--- config.mk ---
export PLATFORM = asap7
export DESIGN_NAME = ascon_sub_layer_flat
export DESIGN_NICKNAME = d
export VERILOG_FILES = /design/src/rtl/ascon_pkg.sv /design/src/rtl/ascon_sub_layer_if.sv /design/src/rtl/s_box.sv /design/src/rtl/ascon_sub_layer.sv /design/src/flat_wrapper.sv
export SDC_FILE = /design/constraint.sdc
export NUM_CORES = 1
export LEC_CHECK = 0
export CAP_MARGIN = 20
export CELL_PAD_IN_SITES_DETAIL_PLACEMENT = 0
export CELL_PAD_IN_SITES_GLOBAL_PLACEMENT = 1
export CORE_ASPECT_RATIO = 1.75
export CORE_MARGIN = 1
export CORE_UTILIZATION = 25
export CORNER = WC
export CTS_BUF_LIST = BUFx16f_ASAP7_75t_R
export DETAILED_ROUTE_END_ITERATION = 16
export DONT_BUFFER_PORTS = 1
export PLACE_DENSITY_LB_ADDON = 0.08
export SLEW_MARGIN = 20
export SYNTH_ARGS = -nofsm -noshare
export SYNTH_HDL_FRONTEND = slang
export SYNTH_HIERARCHICAL = 1
export SYNTH_MINIMUM_KEEP_SIZE = 0
export SYNTH_SLANG_ARGS = --single-unit
--- constraint.sdc ---
# times in ps, capacitances in fF
create_clock -name clk -period 1850 [get_ports clk]
set_input_delay 92.5 -clock clk [delete_from_list [all_inputs] [get_ports clk]]
set_output_delay 92.5 -clock clk [all_outputs]
set_load 5 [all_outputs]
--- src/rtl/ascon_pkg.sv ---
// Shared ASCON widths, FSM encoding and column helpers
// for the iterative substitution layer.
package ascon_pkg;

   localparam int ASCON_STATE_W = 320;
   localparam int ASCON_WORD_W  = 64;
   localparam int ASCON_SBOX_W  = 5;
   localparam int ASCON_NWORDS  = 5;

   typedef enum logic [1:0] {
      IDLE = 2'd0,
      RUN  = 2'd1,
      DONE = 2'd2
   } sub_fsm_e;

   typedef logic [ASCON_SBOX_W-1:0]  sbox_t;
   typedef logic [ASCON_STATE_W-1:0] state_t;

   // Bit b of a column lives in word (4-b); x0 lands in bit 4.
   function automatic sbox_t get_col(
      input state_t s,
      input int     j
   );
      sbox_t c;
      for (int b = 0; b < ASCON_NWORDS; b++) begin
         c[b] = s[b*ASCON_WORD_W + j];
      end
      return c;
   endfunction

   // Write a substituted column back into the same bit slice.
   function automatic state_t put_col(
      input state_t s,
      input int     j,
      input sbox_t  y
   );
      state_t r;
      r = s;
      for (int b = 0; b < ASCON_NWORDS; b++) begin
         r[b*ASCON_WORD_W + j] = y[b];
      end
      return r;
   endfunction

endpackage

--- src/rtl/ascon_sub_layer_if.sv ---
// Valid/ready bundle between constant addition, the
// substitution layer and the linear diffusion layer.
interface ascon_sub_layer_if;
   import ascon_pkg::*;

   logic   in_valid;
   logic   in_ready;
   state_t in_state;
   logic   out_valid;
   logic   out_ready;
   state_t out_state;

   modport master (
      output in_valid,
      output in_state,
      input  in_ready,
      input  out_valid,
      input  out_state,
      output out_ready
   );

   modport slave (
      input  in_valid,
      input  in_state,
      output in_ready,
      output out_valid,
      output out_state,
      input  out_ready
   );

endinterface

--- src/rtl/s_box.sv ---
// ASCON 5-bit S-box as a pure lookup table.
// Input bit 4 is x0, output bit 4 returns to x0.
module s_box
   import ascon_pkg::*;
(
   input  sbox_t x_i,
   output sbox_t y_o
);

   // 32-entry substitution table
   always_comb begin
      y_o = '0;
      case (x_i)
         5'h00: y_o = 5'h04;
         5'h01: y_o = 5'h0b;
         5'h02: y_o = 5'h1f;
         5'h03: y_o = 5'h14;
         5'h04: y_o = 5'h1a;
         5'h05: y_o = 5'h15;
         5'h06: y_o = 5'h09;
         5'h07: y_o = 5'h02;
         5'h08: y_o = 5'h1b;
         5'h09: y_o = 5'h05;
         5'h0a: y_o = 5'h08;
         5'h0b: y_o = 5'h12;
         5'h0c: y_o = 5'h1d;
         5'h0d: y_o = 5'h03;
         5'h0e: y_o = 5'h06;
         5'h0f: y_o = 5'h1c;
         5'h10: y_o = 5'h1e;
         5'h11: y_o = 5'h13;
         5'h12: y_o = 5'h07;
         5'h13: y_o = 5'h0e;
         5'h14: y_o = 5'h00;
         5'h15: y_o = 5'h0d;
         5'h16: y_o = 5'h11;
         5'h17: y_o = 5'h18;
         5'h18: y_o = 5'h10;
         5'h19: y_o = 5'h0c;
         5'h1a: y_o = 5'h01;
         5'h1b: y_o = 5'h19;
         5'h1c: y_o = 5'h16;
         5'h1d: y_o = 5'h0a;
         5'h1e: y_o = 5'h0f;
         5'h1f: y_o = 5'h17;
         default: y_o = '0;
      endcase
   end

endmodule

--- src/rtl/ascon_sub_layer.sv ---
// Iterative ASCON substitution layer, LANES columns/cycle.
// Optional abort port under ASCON_SUB_ABORT_EN.
module ascon_sub_layer
   import ascon_pkg::*;
#(
   parameter int LANES = 8
)
(
   input  logic clk,
   input  logic rst,
`ifdef ASCON_SUB_ABORT_EN
   input  logic abort,
`endif
   ascon_sub_layer_if.slave bus,
   output logic busy
);

   localparam int N  = ASCON_WORD_W / LANES;
   localparam int CW = (N > 1) ? $clog2(N) : 1;

   if (LANES < 1 || LANES > ASCON_WORD_W ||
       (LANES & (LANES - 1)) != 0) begin : g_bad_lanes
      $error("LANES must be a power of two in 1..64");
   end

   sub_fsm_e      st_q;
   logic [CW-1:0] cnt_q;
   state_t        state_q;
   state_t        state_d;
   logic          in_ready_q;
   logic          out_valid_q;
   logic          busy_q;
   logic          last;
   logic          kill;

   sbox_t sb_in  [LANES];
   sbox_t sb_out [LANES];

   // Width-1 counter stays at zero when a single group covers
   // all columns, so the first RUN cycle is also the last.
   assign last = (cnt_q == CW'(N - 1));

`ifdef ASCON_SUB_ABORT_EN
   assign kill = abort && (st_q != IDLE);
`else
   assign kill = 1'b0;
`endif

   // Gather the active column group into the lane inputs
   always_comb begin
      for (int l = 0; l < LANES; l++) begin
         sb_in[l] = '0;
         for (int g = 0; g < N; g++) begin
            if (cnt_q == CW'(g)) begin
               sb_in[l] = get_col(state_q, g*LANES + l);
            end
         end
      end
   end

   for (genvar l = 0; l < LANES; l++) begin : g_lane
      s_box u_sbox (
         .x_i (sb_in[l]),
         .y_o (sb_out[l])
      );
   end

   // Scatter lane results back; other columns pass through
   always_comb begin
      state_d = state_q;
      for (int j = 0; j < ASCON_WORD_W; j++) begin
         if (cnt_q == CW'(j / LANES)) begin
            state_d = put_col(state_d, j, sb_out[j % LANES]);
         end
      end
   end

   // Control FSM with registered handshake outputs
   always_ff @(posedge clk) begin
      if (rst || kill) begin
         st_q        <= IDLE;
         cnt_q       <= '0;
         state_q     <= '0;
         in_ready_q  <= 1'b1;
         out_valid_q <= 1'b0;
         busy_q      <= 1'b0;
      end else begin
         unique case (st_q)
            IDLE: begin
               if (bus.in_valid) begin
                  state_q    <= bus.in_state;
                  cnt_q      <= '0;
                  st_q       <= RUN;
                  in_ready_q <= 1'b0;
                  busy_q     <= 1'b1;
               end
            end
            RUN: begin
               state_q <= state_d;
               if (last) begin
                  cnt_q       <= '0;
                  st_q        <= DONE;
                  out_valid_q <= 1'b1;
               end else begin
                  cnt_q <= cnt_q + 1'b1;
               end
            end
            DONE: begin
               if (bus.out_ready) begin
                  st_q        <= IDLE;
                  out_valid_q <= 1'b0;
                  busy_q      <= 1'b0;
                  in_ready_q  <= 1'b1;
               end
            end
            default: begin
               st_q        <= IDLE;
               cnt_q       <= '0;
               in_ready_q  <= 1'b1;
               out_valid_q <= 1'b0;
               busy_q      <= 1'b0;
            end
         endcase
      end
   end

   assign bus.in_ready  = in_ready_q;
   assign bus.out_valid = out_valid_q;
   assign bus.out_state = state_q;
   assign busy          = busy_q;

endmodule

--- src/flat_wrapper.sv ---
// flat-port wrapper written by rule: the top's interface ports become plain ports
module ascon_sub_layer_flat import ascon_pkg::*;
#(
   parameter int LANES = 8
)
  (clk, rst, busy, bus_in_valid, bus_in_state, bus_in_ready, bus_out_valid, bus_out_state, bus_out_ready);
  ascon_sub_layer_if bus_i ();
  input  logic clk;
  input  logic rst;
  output logic busy;
  input wire logic [$bits(bus_i.in_valid)-1:0] bus_in_valid;
  input wire logic [$bits(bus_i.in_state)-1:0] bus_in_state;
  output wire logic [$bits(bus_i.in_ready)-1:0] bus_in_ready;
  output wire logic [$bits(bus_i.out_valid)-1:0] bus_out_valid;
  output wire logic [$bits(bus_i.out_state)-1:0] bus_out_state;
  input wire logic [$bits(bus_i.out_ready)-1:0] bus_out_ready;
  assign bus_i.in_valid = bus_in_valid;
  assign bus_i.in_state = bus_in_state;
  assign bus_in_ready = bus_i.in_ready;
  assign bus_out_valid = bus_i.out_valid;
  assign bus_out_state = bus_i.out_state;
  assign bus_i.out_ready = bus_out_ready;
  ascon_sub_layer #(.LANES(LANES)) u_core (.clk(clk), .rst(rst), .bus(bus_i), .busy(busy));
endmodule
# After elaboration in Yosys (flattened, before gate mapping)
# Memory sizes are Yosys's and may differ from the RTL's.
# Cells that the tools add are included.
dict set report classes {
  n_addsub 1
  eq_ne 12
  n_mux 145
  bitwise_logic 3
  n_reduce_logical 8
}
# cell n
set ops {}
lappend ops {{320-bit two-way mux} 2}
lappend ops {{320-bit case mux with 2 select lines} 1}
lappend ops {{5-bit two-way mux} 64}
lappend ops {{319-bit two-way mux} 1}
lappend ops {{318-bit two-way mux} 1}
lappend ops {{317-bit two-way mux} 1}
lappend ops {{316-bit two-way mux} 1}
lappend ops {{315-bit two-way mux} 1}
lappend ops {{314-bit two-way mux} 1}
lappend ops {{313-bit two-way mux} 1}
lappend ops {{312-bit two-way mux} 1}
lappend ops {{311-bit two-way mux} 1}
lappend ops {{310-bit two-way mux} 1}
lappend ops {{309-bit two-way mux} 1}
lappend ops {{308-bit two-way mux} 1}
lappend ops {{307-bit two-way mux} 1}
lappend ops {{306-bit two-way mux} 1}
lappend ops {{305-bit two-way mux} 1}
lappend ops {{304-bit two-way mux} 1}
lappend ops {{303-bit two-way mux} 1}
lappend ops {{302-bit two-way mux} 1}
lappend ops {{301-bit two-way mux} 1}
lappend ops {{300-bit two-way mux} 1}
lappend ops {{299-bit two-way mux} 1}
lappend ops {{62 further kinds} 81}
dict set report word_totals {
  regBits 328
  rom_bits 1280
  in_bits 324
  out_inout_bits 323
  wordCells 183
  memories 8
}
# name depth word_bits read_ports rd_clocked_by_memory_dff wr line_no
set memory_table {}
lappend memory_table {{(name not given)} 32 5 1 0 0 s_box.sv:13} ;# case (x_i)
lappend memory_table {{(name not given)} 32 5 1 0 0 s_box.sv:13}
lappend memory_table {{(name not given)} 32 5 1 0 0 s_box.sv:13}
lappend memory_table {{(name not given)} 32 5 1 0 0 s_box.sv:13}
lappend memory_table {{(name not given)} 32 5 1 0 0 s_box.sv:13}
lappend memory_table {{(name not given)} 32 5 1 0 0 s_box.sv:13}
lappend memory_table {{+2 memories} - - - - - -}

# Longest topological paths before layout
# Gate-level depths: netlist of run 1.
# An unclocked memory read counts as a cell.
dict set report logic_depth {
  depth_word 75
  depth_mapped 15
}

# Modules after synthesis
# The synthesis of run 1 kept the hierarchy.
# mod n_inst cells_per_inst area_per_inst_um2 seq_area_each_um2
set modules_own_cells {}
lappend modules_own_cells {ascon_sub_layer 1 2551 293.422 95.645}
lappend modules_own_cells {{s_box at u_core.g_lane[0].u_sbox ...} 4 20 2.508 0.000}
lappend modules_own_cells {{s_box at u_core.g_lane[1].u_sbox ...} 3 20 2.522 0.000}
lappend modules_own_cells {{s_box at u_core.g_lane[4].u_sbox} 1 21 2.552 0.000}

# Worst setup path after synthesis of run 1
# OpenSTA, ideal clock, no wires.
dict set report synth_timing {
  path_type {register to register}
  start {register u_core.cnt_q[1]}
  end {register u_core.state_q[260], in the netlist u_core/bus.out_state[260]}
  t_arrival_ps 668.3
  required_time_ps 1823.2
  path_slack_ps 1154.8
  stages_incl_launch_ff 14
  path_buffers 2
  synth_period_minus_slack_ps 695.2
  path_cell_list {DFFHQNx1 -> BUFx3 -> NAND2x1 -> INVx2 -> AO22x1 -> AO222x2 -> AO21x1 -> XOR2x2 -> OA21x2 -> XNOR2x1 -> AND3x1 -> AO21x1 -> OA211x2 -> BUFx6f}
}
# element line_no
set synth_rtl {}
lappend synth_rtl {{from (decl)} ascon_sub_layer.sv:27} ;# logic [CW-1:0] cnt_q;
lappend synth_rtl {{from (signal assigned)} ascon_sub_layer.sv:105} ;# cnt_q <= cnt_q + 1'b1;
lappend synth_rtl {{to (signal assigned)} ascon_sub_layer.sv:91} ;# state_q <= bus.in_state;
lappend synth_rtl {{to (signal assigned)} ascon_sub_layer.sv:99} ;# state_q <= state_d;
lappend synth_rtl {{to (decl)} ascon_sub_layer.sv:28} ;# state_t state_q;

==> impl_summary.md, run 1 <==
Synth
In this run, distinct cell masters in the synthesized netlist total 39. Counting every instance in the synthesized netlist gives 2712. The number of nets in the synthesized netlist is 3036.

The number of synthesized register bits is 328. Of all flip-flops after synthesis, the portion carrying an async set or reset was 0%. The most used flip-flop cell after synthesis is DFFHQNx1_ASAP7_75t_R. The count of warnings emitted by yosys is between 40 and 50. The average instance in the mapped netlist occupies 0.116 um2. Sequential cells were found to cover between 30% and 40% of the synthesized design area. The cell area after synthesis is 314 um2.

CTS
The depth of the CTS H-tree is 1. In this run the post-CTS setup repair buffer count came out at 0. For this design, the CTS-stage hold fixing added 3 buffers.

The quantity of gates resized following cts is 0. The total CTS buffers is 22. TritonCTS built the clock tree. The clock transition at the register clock pins on the worst setup and hold paths after CTS is between 20 and 25 ps. The clock sink total is 328. CTS placed an instance of BUFx16f_ASAP7_75t_R at the clock tree root. The longest clock path from root to sink contains 3 buffers. At the later pin of the worst-skew pair, clock insertion delay measures 112 ps.

Drt
The detailed-router iteration count before antenna repair is 4. After detailed routing, the number of vias per cell comes to 8.77. The routed length per placed instance is approximately 5.5 um.

The total length of routed wires is 15000 um. In this run the remaining antenna-violating nets after routing total 0. Summed over all nets, wire length on M4 after detailed routing comes to 1630 um. The sum of routed wire segments on M2 is 5490 um. The via count is 23800. The number of DRC markers after the initial detailed-route iteration is roughly 520. The residual DRC count is 0. The M3 wire length is 7260 um.

Worst setup path
The worst endpoint required time is about 1900 ps. STA classifies the critical path endpoint as a flop. The startpoint type of the worst setup path is a flop. The category of the most critical setup path is reg2reg. The largest fanout on the critical path is 23. The worst endpoint data arrival time is 1149 ps.

Place
The final estimated routing congestion in global placement is roughly 0.57. Detailed placement finished with a half-perimeter wire length of 11000 um. The count of input and output buffers is 0.

Die
The core region is 0.00125 mm2. The number of ports placed on the die boundary is between 600 and 700. The floorplan has 173 rows. The vertical die dimension is 48.8 um. The initial utilization of the core area, before any placement, comes to 25.1%. The die outline area is about 0.0014 mm2. The horizontal die dimension is ~29 um.

GRT
Entering global routing, the biggest net connects 98 pins. The leftover overflow at the end of global routing is 0. The number of global-route vias before repair came to 20200. The total global-route track usage is 12.2%. The first-pass GRT wire length is roughly 19000 um.

Cells and area
In the layout the commonest cells are AO21x1_ASAP7_75t_R (503), OA211x2_ASAP7_75t_R (352), INVx1_ASAP7_75t_R (342). The area used by multi-input combinational logic is 156 um2. The final-stage net count is approximately 2600. The area overhead of the layout relative to synthesis is -5.03%. The number of filler cells placed in the layout is 5715.

The most common cell after layout, fill and taps aside is AO21x1_ASAP7_75t_R. In the final layout, flip-flops and latches occupy 95.8 um2. Cells with a size suffix above 1 make up 25.9% of the layout. 0 antenna diodes ended up in the layout.

STA
The number of max-slew violations in the final report is 0. Setup violations remaining at the end of the flow were counted as 0. The final critical path takes up 57.7% of the cycle. Hold timing on the final database bottoms out at a slack of between 20 and 25 ps.

Timing would allow up to roughly 940 MHz. The post-route setup TNS is 0 ps. The tightest slew margin relative to the limit is 16.7%. For the finished layout, the period the worst path requires is 1068 ps.

The slew at the pin closest to its max-slew limit is ~270 ps. The number of hold violations in the final report came to 0. Setup repair after global routing left no endpoint under its margin. For the final database, setup skew stands at 14.5 ps.

Pwr
The cell internal power dissipation is 0.345 mW. The net switching power of the design is 0.206 mW. The power density relative to cell area is 1860 mW/mm2. Summed over all cells, the static leakage comes to roughly 3300 nW. The worst vdd rail ir drop is 0.889 mV. Combinational logic is responsible for 37.4% of the overall power. The clock network accounts for around a quarter of the total power. The fraction of power spent switching nets is a little under two fifths. Per report_power, the sequential group accounts for around 37% of the total.

Outcome
The flow ran to the end, and the final reports show no timing, DRC or antenna violations.

Flow run
Across the run, the number of max-cap violations was 0.

Worst hold path
The tightest min-delay check is of the in2reg type.
[logic make-up after synthesis]
logic type                after synthesis  synth area share, %
AOI/OAI and AO/OA                    1007                 33.8
xor gates and xnor gates               73                 3.93
buffers and inverters                 873                 19.6
DFF                                   328                 30.5
and+or+nand+nor                       431                 12.2
[cell usage after synthesis (8+ instances only)]
cell type / number / area share [%]
AND3x1_ASAP7_75t_R: 53 / 1.5
OA22x2_ASAP7_75t_R: 11 / 0.51
AOI22x1_ASAP7_75t_R: 13 / 0.60
OAI22x1_ASAP7_75t_R: 17 / 0.79
OR3x1_ASAP7_75t_R: 10 / 0.28
OA21x2_ASAP7_75t_R: 20 / 0.65
AO22x1_ASAP7_75t_R: 34 / 1.4
XNOR2x1_ASAP7_75t_R: 40 / 2.2
INVx1_ASAP7_75t_R: 337 / 4.7
DFFHQNx1_ASAP7_75t_R: 328 / 31
AO21x1_ASAP7_75t_R: 505 / 14
OA211x2_ASAP7_75t_R: 352 / 13
BUFx2_ASAP7_75t_R: 316 / 7.3
AO32x1_ASAP7_75t_R: 8 / 0.30
NAND2x1_ASAP7_75t_R: 269 / 7.5
OA222x2_ASAP7_75t_R: 15 / 0.84
AO221x1_ASAP7_75t_R: 17 / 0.79
BUFx3_ASAP7_75t_R: 138 / 3.8
NOR2x1_ASAP7_75t_R: 46 / 1.3
BUFx6f_ASAP7_75t_R: 76 / 3.5
AND2x2_ASAP7_75t_R: 34 / 0.95
XOR2x2_ASAP7_75t_R: 29 / 1.5
[final cells by class]
cell class	count	share of cell area (%)
Clock inverter	16	0.519
Timing Repair Buffer	64	2.92
Clock buffer	24	2.58
Multi-Input combinational cell	1511	52.5
Inverter	341	5.06
Tap cell	433	4.24
Sequential cell	328	32.2
[worst max-delay path: stages, from the launching register on]
cell                  delay (ps)
DFFHQNx3_ASAP7_75t_R         144
INVx3_ASAP7_75t_R             60
BUFx2_ASAP7_75t_R             97
NAND2x1_ASAP7_75t_R          140
BUFx2_ASAP7_75t_R             99
OAI22x1_ASAP7_75t_R           31
AND2x2_ASAP7_75t_R            39
OR4x1_ASAP7_75t_R             86
XOR2x2_ASAP7_75t_R            63
OA21x2_ASAP7_75t_R            33
XNOR2x1_ASAP7_75t_R           33
AND3x1_ASAP7_75t_R            90
AO21x1_ASAP7_75t_R            45
OA211x2_ASAP7_75t_R           38
[metrics by stage]
stage                     utilization (%)  area, um2  total power [mW]  setup slack [ps]  std cells
after floorplan                         -        314             0.401              1155       2712
after global placement               22.7        283             0.417               798       2651
after detailed placement             22.9        285             0.417               787       2663
after CTS                            23.6        295             0.558               777       2706
after global routing                 23.9        298             0.573               744       2717
final                                23.9        298             0.554               782       2717
[routing by layer]
metal,GRT usage (%),vias to the layer above
M4,6.03,340
M5,2.96,4
M3,25.4,1690
M6,0,0
M1,-,7964
M2,24.8,13800
M7,0,-
[power groups by stage]
stage                     clock network [mW]  logic (mW)  registers, mW
after floorplan                            0       0.196          0.205
after global placement                     0       0.207          0.209
after detailed placement                   0       0.208          0.209
after CTS                              0.146       0.209          0.204
after global routing                   0.151       0.217          0.205
final                                  0.143       0.207          0.204
[sequential cells by signal, indices dropped and copies added, names as in the netlist]
register,flops
u_core/bus.out_state,320
u_core/cnt_q,3
u_core/st_q,2
u_core/bus.in_ready,1
u_core/bus.out_valid,1
u_core/busy,1
[path summary, 6_finish.rpt]
kind,from,to,slack (ps),cells after the start
setup reg to reg,u_core/cnt_q[0],u_core/bus.out_state[279],782,13
setup / recovery,u_core/cnt_q[0],u_core/bus.out_state[279],782,13
hold reg to reg,u_core/bus.out_valid,u_core/bus.out_valid,107,2
hold / removal,bus_in_valid,u_core/bus.in_ready,24,3
Power figures use the tool's default switching activity.
==> run 2, diff against run 1 <==
--- a/config.mk
+++ b/config.mk
@@ -5,6 +5,7 @@
 export SDC_FILE = /design/constraint.sdc
 export NUM_CORES = 1
 export LEC_CHECK = 0
+export ABC_AREA = 1
 export CAP_MARGIN = 20
 export CELL_PAD_IN_SITES_DETAIL_PLACEMENT = 0
 export CELL_PAD_IN_SITES_GLOBAL_PLACEMENT = 1
==> constraint.sdc (replaced) <==
# times in ps, capacitances in fF
create_clock -name clk -period 965 [get_ports clk]
set_input_delay 48.25 -clock clk [delete_from_list [all_inputs] [get_ports clk]]
set_output_delay 48.25 -clock clk [all_outputs]
set_load 5 [all_outputs]
==> impl_summary.md, run 2 <==
Pwr
The power after layout is 1.23 mW. The worst-case IR drop observed on VDD is 1.05 mV. The power density relative to cell area is 2630 mW/mm2. For this design the static power due to leakage is roughly 5000 nW.

CTS
The clock sink total is about 330. The clock transition at the register clock pins on the worst setup and hold paths after CTS is roughly 25 ps. In this run, CTS created clock tree buffers numbering 22.

The number of buffers inserted to repair setup after CTS is 0. The buffer cell driving the clock tree root is BUFx16f_ASAP7_75t_R. The later-pin clock latency in the skew report is between 100 and 150 ps. TritonCTS built the clock tree. The depth of the CTS H-tree is 1. The clock passes through at most 3 buffers.

GRT
The total global-route track usage is about an eighth. The leftover overflow at the end of global routing is 0. The number of global-route vias before repair was 29700. Entering global routing, the biggest net connects 67 pins.

The first-pass GRT wire length is about 23000 um.

Worst setup path
At the worst endpoint, the required time is 1069 ps. The worst setup path is captured at a flop. The largest fanout on the critical path is 28. The category of the most critical setup path is reg2reg. The startpoint type of the worst setup path is a flop. For the worst setup path, the data arrival time is 1029 ps.

Die
Measured along the x axis, the die boundary spans about 32 um. The initial utilization of the core area, before any placement, comes to 25.1%. The vertical die dimension is 54.3 um. The die covers 0.00173 mm2. The area of the core is 0.00156 mm2. The number of ports placed on the die boundary is 647. The floorplan has 193 rows.

Cells and area
Leaving out fill and tap cells, the most frequent cells in the layout are BUFx2_ASAP7_75t_R (813), OAI21x1_ASAP7_75t_R (712), INVx1_ASAP7_75t_R (682). For this run, the post-layout net count is between 4000 and 5000. The area overhead of the layout relative to synthesis is 19.2%. The most common cell after layout, fill and taps aside is BUFx2_ASAP7_75t_R. The register with the most flip-flops in the layout has 320 of them.

After filler insertion, the fill cell instance count of the layout stands at 7632. The proportion of layout cells with a drive suffix above 1 is 25.8%. The repair_antennas step left the layout with diodes totalling 0.

The post-route non-filler standard cell count is 4545.

Drt
The via count is 31800. The routed length per placed instance is 3.86 um. The detail-routed via count per cell is 6.99. In this run, the number of DRC markers left after iteration 0 of detailed routing was 393. For this run, design rule violations remaining after detail routing come to 0. The count of nets left with antenna violations after detail routing is 0. The detailed-router iteration count before antenna repair is 4.

The routed design has 17500 um of wire.

Synth
Sorting the synthesized cells by how often they occur yields OAI21x1_ASAP7_75t_R (712), INVx1_ASAP7_75t_R (679), NAND2x1_ASAP7_75t_R (494). The library cell occupying the most area in the post-synthesis netlist is DFFHQNx1_ASAP7_75t_R. Among all cell types in the netlist, the one instantiated most often is OAI21x1_ASAP7_75t_R. The cell area after synthesis is 391 um2. The sequential element share of the synthesized area is 24.5%. In the post-synthesis netlist, the biggest area contributors are DFFHQNx1_ASAP7_75t_R (24%), OAI21x1_ASAP7_75t_R (21%), NAND3x1_ASAP7_75t_R (11%). The gate count after technology mapping is 3380. The netlist uses 31 different library cells. The number of synthesized register bits is approximately 330.

Counting flops with an async set or reset pin after synthesis yields a share of 0%. The count of warnings emitted by yosys is 41. The most used flip-flop cell after synthesis is DFFHQNx1_ASAP7_75t_R. In this run the mean area of a mapped cell was 0.116 um2. The share of synthesized area in the top cell type comes to 24.5%. The number of nets in the synthesized netlist is 3704.

STA
Clock skew on the completed layout was measured at 14.1 ps. Setup repair after global routing left no endpoint under its margin. The post-route fraction of the period consumed by the critical path is a little over nine tenths.

The post-route setup TNS is 0 ps. The smallest clock period supported by the final layout is computed as around 920 ps. The number of max-slew violations in the final report came to 0. The worst pin sits at a relative slew slack of a little over a fifth. Setup violations remaining at the end of the flow were counted as 0.

Based on the critical path, the design can be clocked at up to 1080 MHz. The number of hold violations in the final report is 0. Across all hold checks on the routed design, the worst slack comes to 5.70 ps. For the pin with the worst max-slew slack, the measured transition is 251 ps. Across all setup checks in the final design, the least slack found is 40.4 ps.

Worst hold path
The min-delay analysis places its worst path in the category in2reg.

Place
The cell total after placement is about 3700. During placement, the flow inserted port buffers numbering 0. The pre-CTS setup slack is 115 ps.

The HPWL after detailed placement is 13200 um. Routability-driven placement finished with a final weighted congestion of 0.577.

Outcome
The flow ran to the end, and the final reports show no timing, DRC or antenna violations.

Flow run
The tool flagged a number of max-cap violations equal to 0.
[run 2: worst max-delay path, stage by stage (launching register included)]
cell and delay (ps):
DFFHQNx3_ASAP7_75t_R 126, BUFx6f_ASAP7_75t_R 67, BUFx2_ASAP7_75t_R 76, BUFx10_ASAP7_75t_R 51, BUFx10_ASAP7_75t_R 44, NAND3x1_ASAP7_75t_R 20, NAND2x1_ASAP7_75t_R 35, NOR2x1_ASAP7_75t_R 29
NAND2x1_ASAP7_75t_R 71, NOR2x1_ASAP7_75t_R 41, AO21x1_ASAP7_75t_R 41, XOR2x2_ASAP7_75t_R 48, NAND2x2_ASAP7_75t_R 67, OAI21x1_ASAP7_75t_R 34, BUFx2_ASAP7_75t_R 38, NAND2x1_ASAP7_75t_R 17
AOI21x1_ASAP7_75t_R 18, BUFx2_ASAP7_75t_R 35
[run 2: logic make-up after synthesis]
logic type                synth area share, %
AOI/OAI and AO/OA                        32.6
buffers and inverters                    13.2
xor gates and xnor gates                 2.54
and+or+nand+nor                          27.3
DFF                                      24.5
[run 2: path summary, 6_finish.rpt]
check | startpoint | endpoint | slack (ps) | cells past startpoint
worst min-delay path | bus_in_state[270] | u_core/bus.out_state[270] | 6 | 5
worst max-delay path | u_core/cnt_q[2] | u_core/bus.out_state[24] | 40 | 17
worst min register to register | u_core/bus.in_ready | u_core/bus.in_ready | 109 | 2
worst max register to register | u_core/cnt_q[2] | u_core/bus.out_state[24] | 40 | 17
[run 2: power by group]
part | internal, mW | switching, mW | leakage [nW] | total (mW)
logic | 0.181 | 0.386 | 3930 | 0.571
registers | 0.368 | 0.0125 | 892 | 0.381
clock network | 0.138 | 0.137 | 186 | 0.275
[run 2: repair_timing]
| action | 4_1_cts | 5_1_grt |
|---|---|---|
| endpoints found under the setup margin | 0 | 0 |
| gates resized for setup | 0 | 0 |
| hold buffers | 754 | 17 |
| endpoints found under the hold margin | 327 | 16 |
[run 2: area by class of cell]
class / instances / area (um2) / area share, %
multi-input combinational: 2107 / 244 / 52.3
timing repair buffer: 896 / 72.5 / 15.6
tap: 483 / 14.1 / 3.02
inverter: 692 / 30.9 / 6.62
sequential: 328 / 95.7 / 20.5
clock buffer: 24 / 7.70 / 1.65
clock inverter: 15 / 1.27 / 0.272
[run 2: metrics by stage]
stage | util, % | instance area [um2]
global placement | 25.4 | 395
finish | 30.0 | 466
global route | 30.0 | 466
floorplan | - | 391
detailed placement | 25.5 | 397
CTS | 29.6 | 461
[run 2: per-layer routing]
metal / wire length [um] / GRT usage, %
M2: 6270 / 23.4
M3: 9230 / 26.8
M4: 1490 / 4.24
M5: 536 / 2.31
M6: 0 / 0
M7: 0 / 0
==> run 3, diff against run 2 <==
--- a/config.mk
+++ b/config.mk
@@ -17,6 +17,7 @@
 export DETAILED_ROUTE_END_ITERATION = 16
 export DONT_BUFFER_PORTS = 1
 export PLACE_DENSITY_LB_ADDON = 0.08
+export REMOVE_ABC_BUFFERS = 1
 export SLEW_MARGIN = 20
 export SYNTH_ARGS = -nofsm -noshare
 export SYNTH_HDL_FRONTEND = slang
==> impl_summary.md, run 3 (synthesized netlist as in run 2, its figures left out) <==
Drt
The uppermost layer routed is M5. The residual DRC count is 0. The via count is 31400. Summed over all nets, wire length on M4 after detailed routing comes to 1600 um. Wires add up to approximately 15000 um. The number of DRC markers after the initial detailed-route iteration is 274.

The count of nets left with antenna violations after detail routing is 0. The detailed router put a total of 5660 um of wire on M2. The pre-antenna-repair detailed-routing pass consisted of 4 iterations. After detailed routing, the number of vias per cell comes to 6.99. The routed length per placed instance is 3.44 um.

After detailed routing, the M3 layer carries 7740 um of wire.

STA
In the finished design, the share of the clock period the worst path needs comes to between 90% and 100%. Hold timing on the final database bottoms out at a slack of roughly 11 ps. Setup repair after global routing left no endpoint under its margin.

Measured against its own limit, the worst slew margin works out to between 20% and 30%. The minimum clock period is 885 ps. The maximum achievable frequency is roughly 1100 MHz.

For the pin with the worst max-slew slack, the measured transition is 244 ps. The number of hold violations in the final report is 0. Setup violations remaining at the end of the flow were counted as 0.

The setup skew after layout is 12.6 ps. The number of max-slew violations in the final report is 0.

Worst setup path
The worst endpoint required time is 1073 ps. The critical path is of the reg2reg type. STA classifies the critical path startpoint as a flop.

The endpoint class of the critical path is a flop. The critical path ends at u_core/bus.out_state[301]. The largest delay contributor family on the critical path is buffers and inverters. The count of buffering cells on the critical path with inverters included is 5. For flop-to-flop paths, the worst setup slack is ~80 ps. The largest single stage delay on the critical path is 162 ps. The endpoint identified for the worst register-to-register timing path is u_core/bus.out_state[301]. Of all nets on the critical path, the largest fanout is 51.

In this design, the critical path's most frequently occurring cell is NAND2x1_ASAP7_75t_R. The number of cells on the worst reg-to-reg path is 16. The worst setup path startpoint is u_core/cnt_q[2].

The library cell contributing the largest single delay on the critical path is DFFHQNx3_ASAP7_75t_R. The startpoint identified for the worst register-to-register timing path is u_core/cnt_q[2]. Data on the critical path arrives at its endpoint at 993 ps. The critical path goes through INVx13 > BUFx3 > NAND3x1 > NAND2x1 > NOR2x1 > NAND2x1 > INVx1 > OR2x2 > AOI21x1 > AOI21x1 > NAND2x1 > OAI21x1 > BUFx2 > NAND2x1 > AOI21x1 > BUFx2. The number of cells on the critical path is 16.

CTS
Clock tree synthesis inserted a total of 23 buffers. The clock transition at the register clock pins on the worst setup and hold paths after CTS is 24 ps. The tree built by TritonCTS fans out to 328 sinks. The number of buffers inserted to repair setup after CTS is 0.

The depth of the CTS H-tree is 1. The longest clock path from root to sink contains 3 buffers. The clock tree from TritonCTS is done.

The root buffer cell chosen for the clock tree is BUFx16f_ASAP7_75t_R. The later-pin clock latency in the skew report is approximately 110 ps.

GRT
In the global route stage, overall resource usage came out at 10.5%. The number of global-route vias before repair is 29700. The pin count of the biggest net entering global routing is 55.

The first-pass GRT wire length is 21200 um. Global routing finished with a remaining overflow of 0.

Cells and area
The area growth from synthesis to layout is 18.1%. Leaving out fill and tap cells, the most frequent cells in the layout are BUFx2_ASAP7_75t_R (759), OAI21x1_ASAP7_75t_R (712), INVx1_ASAP7_75t_R (682). At the end of the flow, the number of nets in the layout was 4322. 0 antenna diodes ended up in the layout. The most common cell after layout, fill and taps aside is BUFx2_ASAP7_75t_R. The flip-flop count of the largest register after layout is 320. Of the cells placed in the final design, the portion with a size suffix greater than 1 is 24.9%. The finished cells cover 462 um2. Once layout is complete, the utilization of the core stands at 29.7%.

Pwr
IR analysis of the VDD net gives a maximum drop of 1.30 mV. Total power for the finished layout comes to roughly 1.2 mW. The cell leakage power is 4930 nW. The power density relative to cell area is 2630 mW/mm2.

Die
The initial utilization of the core area, before any placement, comes to 25.1%. Measured along the x axis, the die boundary spans 31.9 um. The vertical die dimension is around 54 um. The number of ports placed on the die boundary is roughly 650.

The initialized floorplan defines 193 standard-cell rows. The area of the core is 0.00156 mm2. The die outline area is roughly 0.0017 mm2.

Outcome
The run finished with clean final reports.

Place
The count of input and output buffers is 0. The final estimated routing congestion in global placement is 0.553. The HPWL after detailed placement is 10900 um. The standard cell area after detailed placement is 395 um2.

Flow run
The tool flagged a number of max-cap violations equal to 0.

Worst hold path
The tightest min-delay check is of the in2reg type.
-- run 3: cell types whose count changed in the layout (fill, tap and decap cells not counted), moves of 2 or more --
cell	delta
BUFx10_ASAP7_75t_R	-3
BUFx12_ASAP7_75t_R	-2
BUFx12f_ASAP7_75t_R	+3
BUFx2_ASAP7_75t_R	-54
BUFx3_ASAP7_75t_R	+15
BUFx5_ASAP7_75t_R	+5
BUFx6f_ASAP7_75t_R	-11
-- run 3: stage by stage --
stage                     instances  setup TNS, ps  setup slack [ps]
after global routing           4497              0              33.1
final                          4497              0              80.2
after detailed placement       3703              0               113
after CTS                      4485              0              73.1
after floorplan                3127       -1228260             -4023
after global placement         3697              0               123
-- run 3: tightest hold or removal path, stage by stage --
cell	delay, ps
BUFx2_ASAP7_75t_R	24
INVx1_ASAP7_75t_R	22
OAI21x1_ASAP7_75t_R	18
NAND2x1_ASAP7_75t_R	18
AOI21x1_ASAP7_75t_R	14
-- run 3: cell type report --
type	count	area (um2)
flip-flops and latches	328	95.7
clock inverters	15	1.33
multi-input cells	2107	244
fillers	7636	1090
well taps	483	14.1
inverters	692	30.7
clock buffers	26	8.34
repair buffers	846	67.7
-- run 3: power breakdown --
group          leakage [nW]  switching [mW]  internal [mW]
clock                   200           0.140          0.149
combinational          3840           0.366          0.175
sequential              892          0.0117          0.368
-- run 3: what timing repair did --
item                                   in CTS  in global routing
resized for setup                           0                  0
hold buffers                              741                  0
endpoints found under the hold margin     328                  0
-- run 3: routing by layer --
layer  vias up  global-route usage (%)
M1       11800                       -
M2       17700                    21.7
M3        1655                    22.6
M4         315                    4.53
M5           0                    1.97
M6           0                       0
M7           -                       0
-- run 3: how the worst min path moves through the flow --
stage / startpoint / end / slack, ps / cells after the start
after global routing: bus_in_state[29] / u_core/bus.out_state[29] / 7 / 6
final: bus_in_state[175] / u_core/bus.out_state[175] / 11 / 5
after detailed placement: bus_in_state[20] / u_core/bus.out_state[20] / 86 / 4
after CTS: bus_in_state[196] / u_core/bus.out_state[196] / 0.08 / 6
after global placement: bus_in_state[223] / u_core/bus.out_state[223] / 85 / 4
after floorplan: rst / u_core/bus.out_state[0] / 40 / 1
